[src/rtl/mem_arbiter.sv]
// Two-master Wishbone pipelined arbiter: instruction fetch (IF) and
// load-store (LS) share one slave port through a registered grant.
module mem_arbiter #(
   parameter bit FAIR = 1'b1
) (
   input  logic        clk_i,
   input  logic        rst_i,

   input  logic [31:0] if_adr_i,
   input  logic [31:0] if_dat_i,
   input  logic        if_we_i,
   input  logic [3:0]  if_sel_i,
   input  logic        if_stb_i,
   input  logic        if_cyc_i,
   output logic [31:0] if_dat_o,
   output logic        if_ack_o,
   output logic        if_stall_o,

   input  logic [31:0] ls_adr_i,
   input  logic [31:0] ls_dat_i,
   input  logic        ls_we_i,
   input  logic [3:0]  ls_sel_i,
   input  logic        ls_stb_i,
   input  logic        ls_cyc_i,
   output logic [31:0] ls_dat_o,
   output logic        ls_ack_o,
   output logic        ls_stall_o,

   output logic [31:0] wb_adr_o,
   output logic [31:0] wb_dat_o,
   output logic        wb_we_o,
   output logic [3:0]  wb_sel_o,
   output logic        wb_stb_o,
   output logic        wb_cyc_o,
   input  logic [31:0] wb_dat_i,
   input  logic        wb_ack_i,
   input  logic        wb_stall_i
);

   typedef enum logic [1:0] {
      IDLE,
      GRANT_IF,
      GRANT_LS
   } state_t;

   state_t state_q, state_d;
   logic   last_ls_q, last_ls_d;
   logic   gnt_if, gnt_ls;

   always_ff @(posedge clk_i or posedge rst_i) begin
      if (rst_i) begin
         state_q   <= IDLE;
         last_ls_q <= 1'b0;
      end else begin
         state_q   <= state_d;
         last_ls_q <= last_ls_d;
      end
   end

   // LS wins a tie unless fairness hands the turn back to IF
   always_comb begin
      state_d   = state_q;
      last_ls_d = last_ls_q;
      unique case (state_q)
         IDLE: begin
            if (ls_cyc_i && (!if_cyc_i || !FAIR || !last_ls_q)) begin
               state_d   = GRANT_LS;
               last_ls_d = 1'b1;
            end else if (if_cyc_i) begin
               state_d   = GRANT_IF;
               last_ls_d = 1'b0;
            end
         end
         GRANT_IF: begin
            if (!if_cyc_i)
               state_d = IDLE;
         end
         GRANT_LS: begin
            if (!ls_cyc_i)
               state_d = IDLE;
         end
         default: state_d = IDLE;
      endcase
   end

   assign gnt_if = (state_q == GRANT_IF);
   assign gnt_ls = (state_q == GRANT_LS);

   // Master-side outputs depend only on the grant and slave inputs
   always_comb begin
      wb_adr_o   = '0;
      wb_dat_o   = '0;
      wb_we_o    = 1'b0;
      wb_sel_o   = '0;
      wb_stb_o   = 1'b0;
      wb_cyc_o   = 1'b0;
      if_dat_o   = '0;
      if_ack_o   = 1'b0;
      if_stall_o = 1'b1;
      ls_dat_o   = '0;
      ls_ack_o   = 1'b0;
      ls_stall_o = 1'b1;
      unique case (1'b1)
         gnt_if: begin
            wb_adr_o   = if_adr_i;
            wb_dat_o   = if_dat_i;
            wb_we_o    = if_we_i;
            wb_sel_o   = if_sel_i;
            wb_stb_o   = if_stb_i;
            wb_cyc_o   = if_cyc_i;
            if_dat_o   = wb_dat_i;
            if_ack_o   = wb_ack_i;
            if_stall_o = wb_stall_i;
         end
         gnt_ls: begin
            wb_adr_o   = ls_adr_i;
            wb_dat_o   = ls_dat_i;
            wb_we_o    = ls_we_i;
            wb_sel_o   = ls_sel_i;
            wb_stb_o   = ls_stb_i;
            wb_cyc_o   = ls_cyc_i;
            ls_dat_o   = wb_dat_i;
            ls_ack_o   = wb_ack_i;
            ls_stall_o = wb_stall_i;
         end
         default: ;
      endcase
   end

endmodule
[config.mk]
export PLATFORM = asap7
export DESIGN_NAME = mem_arbiter
export DESIGN_NICKNAME = d
export VERILOG_FILES = /design/src/rtl/mem_arbiter.sv
export SDC_FILE = /design/constraint.sdc
export NUM_CORES = 1
export LEC_CHECK = 0
export ABC_AREA = 1
export BUFFER_PORTS_ARGS = -buffer_cell BUFx2_ASAP7_75t_R
export CAP_MARGIN = 20
export CORE_AREA = 0.8 0.8 10.3 10.5
export CORNER = BC
export DETAILED_ROUTE_END_ITERATION = 12
export DIE_AREA = 0 0 11.1 11.3
export GPL_ROUTABILITY_DRIVEN = 0
export PLACE_DENSITY = 0.73
export SLEW_MARGIN = 25
export SYNTH_ARGS = -nofsm -noshare
export SYNTH_HDL_FRONTEND = slang
export SYNTH_SLANG_ARGS = --single-unit
[constraint.sdc]
# times in ps, capacitances in fF
create_clock -name clk_i -period 170 [get_ports clk_i]
set_input_delay 25.5 -clock clk_i [delete_from_list [all_inputs] [get_ports clk_i]]
set_output_delay 25.5 -clock clk_i [all_outputs]
set_load 0.5 [all_outputs]
==> results of run 1 <==
-- final timing paths --
path | endpoint | slack, ps | depth (start not counted)
worst max-delay path | wb_dat_o[3] | -32 | 6
worst min-delay path | last_ls_q$_DFFE_PP0P_ | 13 | 3
worst max register to register | last_ls_q$_DFFE_PP0P_ | 5 | 6
worst min register to register | last_ls_q$_DFFE_PP0P_ | 54 | 2
max in group asynchronous | state_q[0]$_DFFE_PP0P_ | 147 | 3
min in group clk_i | state_q[0]$_DFFE_PP0P_ | 28 | 3
-- repair_timing --
| item | in CTS | in global routing |
|---|---|---|
| setup buffers | 5 | 3 |
| endpoints found under the setup margin | 141 | 139 |
| cloned | 4 | 7 |
| pin swaps | 2 | 20 |
| resized for setup | 78 | 55 |
| hold endpoints to repair | 0 | 1 |
| hold buffers | 0 | 1 |
-- stage by stage --
step / utilization / total power [mW] / area [um^2] / TNS, ps / setup slack [ps]
after floorplan: - / 0.855 / 22.4 / 0 / 21.6
after global placement: 0.523 / 1.37 / 46.7 / -70.4 / -6.67
after detailed placement: 0.523 / 1.38 / 46.7 / -168 / -8.57
after CTS: 0.556 / 1.62 / 49.6 / -2303 / -24.1
after global routing: 0.577 / 1.80 / 51.6 / -3588 / -33.4
final: 0.577 / 1.73 / 51.6 / -2843 / -31.6
-- metal layers --
metal	wire length, um	GRT usage	vias to the layer above	part of all wire
M1	-	-	1414	-
M2	357	0.193	1744	0.27
M4	261	0.0963	167	0.20
M6	0	0	0	0
M5	132	0.0564	2	0.10
M7	0	0	-	0
M3	559	0.210	445	0.43
-- power by group through the flow --
| stage | Sequential (mW) | Combinational [mW] | Clock, mW |
|---|---|---|---|
| finish | 0.0483 | 1.64 | 0.0442 |
| global route | 0.0488 | 1.70 | 0.0471 |
| CTS | 0.0479 | 1.53 | 0.0449 |
| detailed placement | 0.0590 | 1.32 | 0 |
| global placement | 0.0584 | 1.31 | 0 |
| floorplan | 0.0466 | 0.809 | 0 |
-- flip-flops by register name, indices dropped and copies added (netlist names) --
signal	count
last_ls_q	1
state_q	2
-- logic make-up (layout without fill, tap and decap cells) --
| kind of cell | after synthesis | after routing | synth area share |
|---|---|---|---|
| simple gates | 79 | 79 | 0.315 |
| buf+inv | 36 | 364 | 0.148 |
| other cells | 1 | 3 | 0.00196 |
| compound gates | 75 | 75 | 0.485 |
| flops | 3 | 3 | 0.0509 |
-- tightest hold or removal path: cells and delay by family --
kind | cells | cell delay, ps
buffers and inverters | 3 | 32
-- cells in the final DEF, fill, tap and decap left out, drive strengths merged, types with 2 or more instances in the layout --
cell type,instances
AND3,66
AO21,2
AO22,70
BUF,355
DFFASRHQN,3
INV,9
NAND2,7
NOR2,5
TIEHI,3
-- cells in the mapped netlist, drive strengths merged --
cell type | count | area (um^2)
AOI21 | 1 | 0.117
NAND2 | 7 | 0.671
NOR2 | 5 | 0.496
AO31 | 1 | 0.233
DFFASRHQN | 3 | 1.14
BUF | 28 | 2.77
INV | 8 | 0.525
OA211 | 1 | 0.117
AO21 | 2 | 0.175
AO22 | 70 | 10.2
AND2 | 1 | 0.0875
AND3 | 66 | 5.77
TIEHI | 1 | 0.0437
-- cell type report --
class	count	share of cell area
clock buffer	4	0.00565
inverter	8	0.0113
multi-input combinational	154	0.349
sequential	3	0.0221
tap	70	0.0396
tie	3	0.00254
timing repair buffer	351	0.569
timing repair inverter	1	0.00141
==> flow_metrics.py, run 1 <==
metrics = {
    "run_status": {
        "status": "finished, violations left",
        "violations": "negative setup slack",
    },
    "route": {
        "drc_errors": 0,
        "first_pass_iters": 3,
        "avgRoutedWirePerCell_um": 2.21,
        "ant_nets": 0,
        "wl_mm": 1.31,
        "initialDrtViolationCount": 51,
        "vias_per_cell": 6.35,
        "vias": 3772,
    },
    "clocking": {
        "htree_levels": 1,
        "cts_buffers": 3,
        "cts_tree": "built",
        "clk_pin_slew_ps": 7,
        "clockBufferDepth": 2,
        "clock_latency_ps": 25,
        "clkSinkCount": 3,
        "cts_root_buffer": "BUFx2",
    },
    "floorplan": {
        "rows": 35,
        "fp.dieH_um": 11.3,
        "floorplan.initialDensity": 0.250,
        "pin_count": 317,
        "die_width_um": 11.1,
        "fp.dieArea_um2": 125,
        "core_um2": 89.3,
    },
    "logic_synthesis": {
        "ys_seq_area_frac": 0.0509,
        "ys_warn_count": 1,
        "synth.cell_area_um2": 22.3,
        "ys_types": 22,
        "syn_inst": 194,
        "ys_seq_elements": 3,
        "avgSynthCellArea_um2": 0.115,
    },
    "timing": {
        "worst_slew_pin_slew_ps": 63.1,
        "setup_violations": 132,
        "fin_ws_ps": -31.6,
        "finClkSkew_ps": 0.742,
        "fmax_ghz": 4.96,
        "grt_setup_unrepaired": "yes",
        "holdWs_ps": 13.4,
        "drv_slew": 0,
        "hold_viol": 0,
        "relSlewSlack": 0.803,
        "final.period_utilization": 1.19,
        "period_needed_ps": 202,
    },
    "global_routing": {
        "grt_util_all_layers": 0.112,
        "grt_max_degree": 36,
        "grt_pass1_wl_mm": 1.81,
        "grt_pass1_vias": 3774,
        "grt_overflow": 0,
    },
    "cells_and_area": {
        "antenna_cells": 0,
        "seq_area_um2": 1.14,
        "multi_input_area_um2": 18.0,
        "fillers": 481,
        "area_growth_syn_to_layout_pct": 131,
        "drive_gt1_frac": 0.830,
        "fin_cells": 594,
        "nets": 703,
    },
    "setup_path": {
        "crit_path_cell_trace": "BUFx6f > INVx8 > NOR2x2 > BUFx12f > AO22x2 > BUFx3",
        "arrival_ps": 176,
        "rr_startpoint": "state_q[0]$_DFFE_PP0P_",
        "start_kind": "register",
        "path_buf_inv": 4,
        "critical-path-max-stage-delay_ps": 41,
        "crit_type": "reg -> out",
        "critPathSlowestCell": "DFFASRHQNx1",
        "path_delay_family": "buffers and inverters",
        "startpoint": "state_q[0]$_DFFE_PP0P_",
        "required_ps": 145,
        "critPathMaxFanout": 33,
        "setup.worst_path.end_class": "output port",
    },
    "pwr": {
        "p_sw_frac": 0.379,
        "pwr-share-comb": 0.947,
        "powerDensity_nw_per_um2": 33600,
        "p_switching_mw": 0.657,
        "clockPowerShare": 0.026,
        "peakVddDrop_v": 0.00905,
        "power.internal_mw": 1.07,
        "p_seq_frac": 0.028,
        "leakage_nw": 34.5,
    },
    "flow_run": {
        "maxCapViolCount": 0,
    },
    "placed_design": {
        "dp_hpwl_mm": 1.08,
        "dpl.cell_count": 571,
        "port_buffers": 316,
    },
    "min_path": {
        "hold_class": "in -> async",
    },
}
Note: power is estimated with default switching activity, not from simulation.
==> run 2, diff against run 1 <==
Settings changed: CORE_AREA 0.8 0.8 10.3 10.5 to 0.5 0.5 10.5 10.7, DIE_AREA 0 0 11.1 11.3 to 0 0 11 11.2, PLACE_DENSITY 0.73 to 0.66.
==> run 2 against run 1 <==
  * The run still ends with negative setup slack unresolved
  * Routed wire length shrank 8.1%
  * Combinational power about the same
  * Critical path depth unchanged
  * Global-route usage decreased by 0.17 points
  * Count of clock-buffer cells in the layout stayed put
  * Die area shrank 1.8%
  * Worst hold slack worse by 0.97 ps
  * Non-clock buffer count increased by 2
  * First-iteration DRC count shrank 3.9%
  * Cell count increased by 0.84%
  * Clock power grew 2%
  * Critical path type unchanged
  * Critical endpoint is now ls_dat_o[6]
==> flow_metrics.py, run 2 (same netlist as run 1, synthesis figures left out) <==
metrics = {
    "timing": {
        "fin_ws_ps": -25.9,
        "hold_viol": 0,
        "finClkSkew_ps": 0.903,
        "drv_slew": 0,
        "final.period_utilization": 1.15,
        "relSlewSlack": 0.915,
        "grt_setup_unrepaired": "yes",
        "fmax_ghz": 5.10,
        "worst_slew_pin_slew_ps": 27.3,
        "setup_violations": 139,
        "period_needed_ps": 196,
    },
    "setup_path": {
        "crit_type": "reg -> out",
        "crit_path_cell_trace": "BUFx6f > BUFx3 > INVx5 > BUFx6f > AND3x1 > BUFx2",
        "start_kind": "register",
        "critPathSlowestCell": "DFFASRHQNx1",
        "worst_path_most_repeated_cell": "BUFx6f",
        "path_delay_family": "buffers and inverters",
        "critPathMaxFanout": 8,
        "ff2ff_setup_slack_ps": 8,
        "worst_r2r_path_depth": 7,
        "required_ps": 145,
        "arrival_ps": 170,
        "r2r_end": "state_q[0]$_DFFE_PP0P_",
        "critical-path-max-stage-delay_ps": 44,
        "rr_startpoint": "state_q[0]$_DFFE_PP0P_",
        "path_buf_inv": 5,
        "setup.worst_path.end_class": "output port",
    },
    "floorplan": {
        "floorplan.initialDensity": 0.225,
        "rows": 37,
        "fp.dieArea_um2": 123,
        "pin_count": 317,
        "die_width_um": 11,
        "core_um2": 99.3,
        "fp.dieH_um": 11.2,
    },
    "placed_design": {
        "dp_hpwl_mm": 1.02,
        "dpl.cell_count": 578,
        "postPlaceCellArea_um2": 47.0,
        "preCtsSetupSlack_ps": -8.09,
        "port_buffers": 316,
    },
    "clocking": {
        "clock_latency_ps": 25,
        "cts_tree": "built",
        "clk_pin_slew_ps": 7,
        "clockBufferDepth": 2,
        "cts_buffers": 3,
        "cts_root_buffer": "BUFx2",
        "clkSinkCount": 3,
        "htree_levels": 1,
    },
    "run_status": {
        "violations": "negative setup slack",
        "status": "finished, violations left",
    },
    "pwr": {
        "p_seq_frac": 0.028,
        "peakVddDrop_v": 0.0146,
        "power.internal_mw": 1.07,
        "p_switching_mw": 0.651,
        "leakage_nw": 33.7,
        "pwr-share-comb": 0.946,
        "p_total_mw": 1.72,
        "p_sw_frac": 0.378,
        "powerDensity_nw_per_um2": 33500,
        "clockPowerShare": 0.026,
    },
    "route": {
        "drc_errors": 0,
        "initialDrtViolationCount": 49,
        "m4_length_um": 239,
        "vias": 3661,
        "avgRoutedWirePerCell_um": 2.01,
        "wl_mm": 1.21,
        "wl_m3_um": 508,
        "wl_m2_um": 362,
        "first_pass_iters": 2,
        "vias_per_cell": 6.11,
        "ant_nets": 0,
    },
    "flow_run": {
        "maxCapViolCount": 0,
    },
    "cells_and_area": {
        "mostFrequentLayoutCell": "BUFx2",
        "fillers": 539,
        "area_growth_syn_to_layout_pct": 130,
        "regMostFlops": "state_q",
        "nets": 704,
        "top_regs": "state_q x2, last_ls_q x1",
        "design_area_um2": 51.4,
        "fin_cells": 599,
        "final_cell_mix": "BUFx2 (270), AO22x2 (69), AND3x1 (66), BUFx3 (59), BUFx6f (11)",
        "drive_gt1_frac": 0.829,
        "largest_reg_flops": 2,
        "antenna_cells": 0,
    },
    "global_routing": {
        "grt_max_degree": 29,
        "grt_util_all_layers": 0.111,
        "grt_pass1_wl_mm": 1.76,
        "grt_pass1_vias": 3708,
        "grt_overflow": 0,
    },
    "min_path": {
        "hold_class": "in -> async",
    },
}
## run 2: stage by stage
step | hold WS (ps) | setup TNS (ps) | util
floorplan | 16.2 | 0 | -
global placement | 31.2 | -12.9 | 0.474
detailed placement | 31.9 | -15.4 | 0.474
CTS | 0.465 | -2916 | 0.505
global route | 11.6 | -3463 | 0.517
finish | 12.4 | -2711 | 0.517
## run 2: worst max-delay path by stage
stage                                 startpoint               endpoint  slack [ps]  cells after the start
after floorplan           state_q[0]$_DFFE_PP0P_           wb_adr_o[19]          22                      6
after global placement    state_q[0]$_DFFE_PP0P_  last_ls_q$_DFFE_PP0P_          -6                      5
after detailed placement  state_q[0]$_DFFE_PP0P_  last_ls_q$_DFFE_PP0P_          -8                      5
after CTS                 state_q[0]$_DFFE_PP0P_           wb_adr_o[14]         -27                      6
after global routing      state_q[1]$_DFFE_PP0P_            ls_dat_o[6]         -31                      6
final                     state_q[1]$_DFFE_PP0P_            ls_dat_o[6]         -26                      6
## run 2: power groups by stage
| stage | combinational (mW) | sequential, mW | clock, mW |
|---|---|---|---|
| 4_1_cts | 1.54 | 0.0546 | 0.0457 |
| 3_5_place_dp | 1.34 | 0.0549 | 0 |
| 2_1_floorplan | 0.809 | 0.0466 | 0 |
| 5_1_grt | 1.69 | 0.0486 | 0.0475 |
| 6_report | 1.63 | 0.0480 | 0.0449 |
| 3_3_place_gp | 1.33 | 0.0548 | 0 |
## run 2: worst register-to-register path, delay by kind of cell (launching register included)
family / cells / stage delay, ps
buf+inv: 4 / 63
flops: 1 / 41
simple gates: 2 / 29
compound gates: 1 / 16
## run 2: area by class of cell
class | count | area, um^2 | area share
timing repair buffer | 353 | 29.1 | 0.568
tie | 3 | 0.131 | 0.00256
inverter | 8 | 0.569 | 0.0111
sequential | 3 | 1.14 | 0.0221
tap | 74 | 2.16 | 0.0420
multi-input combinational | 154 | 17.9 | 0.349
clock buffer | 4 | 0.292 | 0.00568
## run 2: what timing repair did
| item | in CTS | in global routing |
|---|---|---|
| setup endpoints to repair | 136 | 141 |
| hold buffers | 0 | 1 |
| resized for setup | 65 | 32 |
| gates cloned | 7 | 2 |
| setup buffers | 6 | 1 |
| hold endpoints to repair | 0 | 2 |
| pin swaps | 3 | 1 |
## run 2: metal layers
layer | global-route usage | vias to the layer above
M1 | - | 1416
M2 | 0.217 | 1660
M3 | 0.210 | 437
M4 | 0.0761 | 146
M5 | 0.0387 | 2
M6 | 0 | 0
M7 | 0 | -
==> run 3, diff against run 2 <==
Settings changed: CORE_AREA 0.5 0.5 10.5 10.7 to 0.5 0.5 10.3 10.5, DIE_AREA 0 0 11 11.2 to 0 0 10.8 11, GPL_TIMING_DRIVEN set to 0, HOLD_SLACK_MARGIN set to 12.0, PLACE_DENSITY 0.66 to 0.68.
Clock period 170 ps to 245 ps, I/O delays scaled along.
==> run 3 against run 2 <==
  * The run now ends clean
  * Worst hold slack improved by 11 ps
  * Combinational power fell by 42%
  * Sequential share of layout area rose by 0.16 points
  * Register-to-register slack improved by 110 ps
  * Flip-flop and latch count did not move
  * Sequential power fell by 32%
  * Clock power fell by 31%
  * Setup slack improved by 58 ps
  * Core utilization fell by 1.0 points
  * Largest power group unchanged
==> flow_metrics.py, run 3 (same netlist as run 1, synthesis figures left out) <==
metrics = {
    "timing": {
        "period_needed_ps": 213,
        "setup_violations": 0,
        "worst_slew_pin_slew_ps": 32.3,
        "relSlewSlack": 0.899,
        "final.period_utilization": 0.871,
        "finClkSkew_ps": 0.814,
        "grt_setup_unrepaired": "no",
        "fmax_ghz": 4.69,
        "drv_slew": 0,
        "timing.setup.tns_ps": 0,
        "hold_viol": 0,
    },
    "flow_run": {
        "maxCapViolCount": 0,
    },
    "clocking": {
        "clock_latency_ps": 25,
        "holdBufCountCts": 1,
        "clk_pin_slew_ps": 7,
        "cts_root_buffer": "BUFx2",
        "cts_buffers": 3,
        "ctsResizeCount": 0,
        "cts_tree": "built",
        "cts_setup_buffers": 0,
        "htree_levels": 1,
        "clkSinkCount": 3,
        "clockBufferDepth": 2,
    },
    "route": {
        "initialDrtViolationCount": 19,
        "vias_per_cell": 6.00,
        "wl_m3_um": 471,
        "vias": 3533,
        "drc_errors": 0,
        "m4_length_um": 231,
        "wl_m2_um": 311,
        "ant_nets": 0,
        "avgRoutedWirePerCell_um": 1.88,
        "first_pass_iters": 4,
        "wl_mm": 1.11,
    },
    "floorplan": {
        "die_width_um": 10.8,
        "floorplan.initialDensity": 0.236,
        "fp.dieH_um": 11,
        "rows": 36,
        "pin_count": 317,
        "core_um2": 94.5,
        "fp.dieArea_um2": 119,
    },
    "setup_path": {
        "required_ps": 208,
        "setup.worst_path.end_class": "output port",
        "arrival_ps": 177,
        "start_kind": "register",
        "crit_type": "reg -> out",
        "critPathMaxFanout": 10,
    },
    "cells_and_area": {
        "antenna_cells": 0,
        "fillers": 562,
        "mostFrequentLayoutCell": "BUFx2",
        "regMostFlops": "state_q",
        "largest_reg_flops": 2,
        "area_growth_syn_to_layout_pct": 115,
        "top_regs": "state_q x2, last_ls_q x1",
        "drive_gt1_frac": 0.824,
        "postLayoutCoreUtil": 0.507,
        "nets": 696,
        "design_area_um2": 47.9,
        "final_cell_mix": "BUFx2 (333), AO22x2 (69), AND3x1 (66), BUFx6f (8), BUFx3 (7)",
    },
    "pwr": {
        "leakage_nw": 29.4,
        "peakVddDrop_v": 0.00592,
        "powerDensity_nw_per_um2": 21100,
        "p_total_mw": 1.01,
    },
    "placed_design": {
        "dp_hpwl_mm": 1.01,
        "port_buffers": 316,
        "postPlaceCellArea_um2": 47.6,
    },
    "global_routing": {
        "grt_max_degree": 11,
        "grt_overflow": 0,
        "grt_pass1_wl_mm": 1.64,
        "grt_pass1_vias": 3682,
        "grt_util_all_layers": 0.105,
    },
    "run_status": {
        "status": "finished, final reports clean",
    },
    "min_path": {
        "hold_class": "in -> async",
    },
}
## run 3: cell count changes in the layout (fill, tap and decap cells not counted), sizes merged
| cell | before | now |
|---|---|---|
| BUF | 357 | 349 |
## run 3: final timing paths
kind,startpoint,to,slack [ps],cells after the start
setup / recovery,state_q[0]$_DFFE_PP0P_,wb_dat_o[3],32,6
setup reg to reg,state_q[0]$_DFFE_PP0P_,state_q[0]$_DFFE_PP0P_,114,5
hold / removal,rst_i,state_q[0]$_DFFE_PP0P_,23,3
max in group asynchronous,rst_i,state_q[1]$_DFFE_PP0P_,211,3
hold reg to reg,last_ls_q$_DFFE_PP0P_,last_ls_q$_DFFE_PP0P_,53,2
min in group clk_i,ls_cyc_i,state_q[0]$_DFFE_PP0P_,38,3
## run 3: stage by stage
step	cells	setup slack [ps]	hold slack, ps
global placement	584	58.5	42.0
finish	589	31.7	23.5
global route	589	25.0	25.7
CTS	589	29.9	23.6
detailed placement	584	57.7	42.6
floorplan	196	85.3	27.5
## run 3: metal layers
metal | track usage | up-vias | share of wire
M1 | - | 1400 | -
M2 | 0.190 | 1585 | 0.28
M3 | 0.206 | 399 | 0.42
M4 | 0.0737 | 149 | 0.21
M5 | 0.0461 | 0 | 0.086
M6 | 0 | 0 | 0
M7 | 0 | - | 0
## run 3: layout make-up
| type | instances | area (um^2) | area share |
|---|---|---|---|
| repair buffers | 317 | 23.1 | 0.482 |
| tie cells | 3 | 0.131 | 0.00274 |
| multi-input cells | 154 | 17.9 | 0.373 |
| inverters | 8 | 0.525 | 0.0110 |
| clock buffers | 4 | 0.292 | 0.00608 |
| plain buffers | 28 | 2.77 | 0.0578 |
| flip-flops and latches | 3 | 1.14 | 0.0237 |
| well taps | 72 | 2.10 | 0.0438 |
## run 3: power by group
part           switching (mW)  total, mW  internal [mW]
Sequential            0.00449     0.0325         0.0280
Clock                 0.00954     0.0308         0.0213
Combinational           0.397      0.950          0.553
Total                   0.411       1.01          0.603
## run 3: critical path: stages (launching register included)
cell         delay (ps)
DFFASRHQNx1          41
BUFx6f               20
INVx8                 9
NOR2x2               16
BUFx3                26
AO22x2               21
BUFx2                14
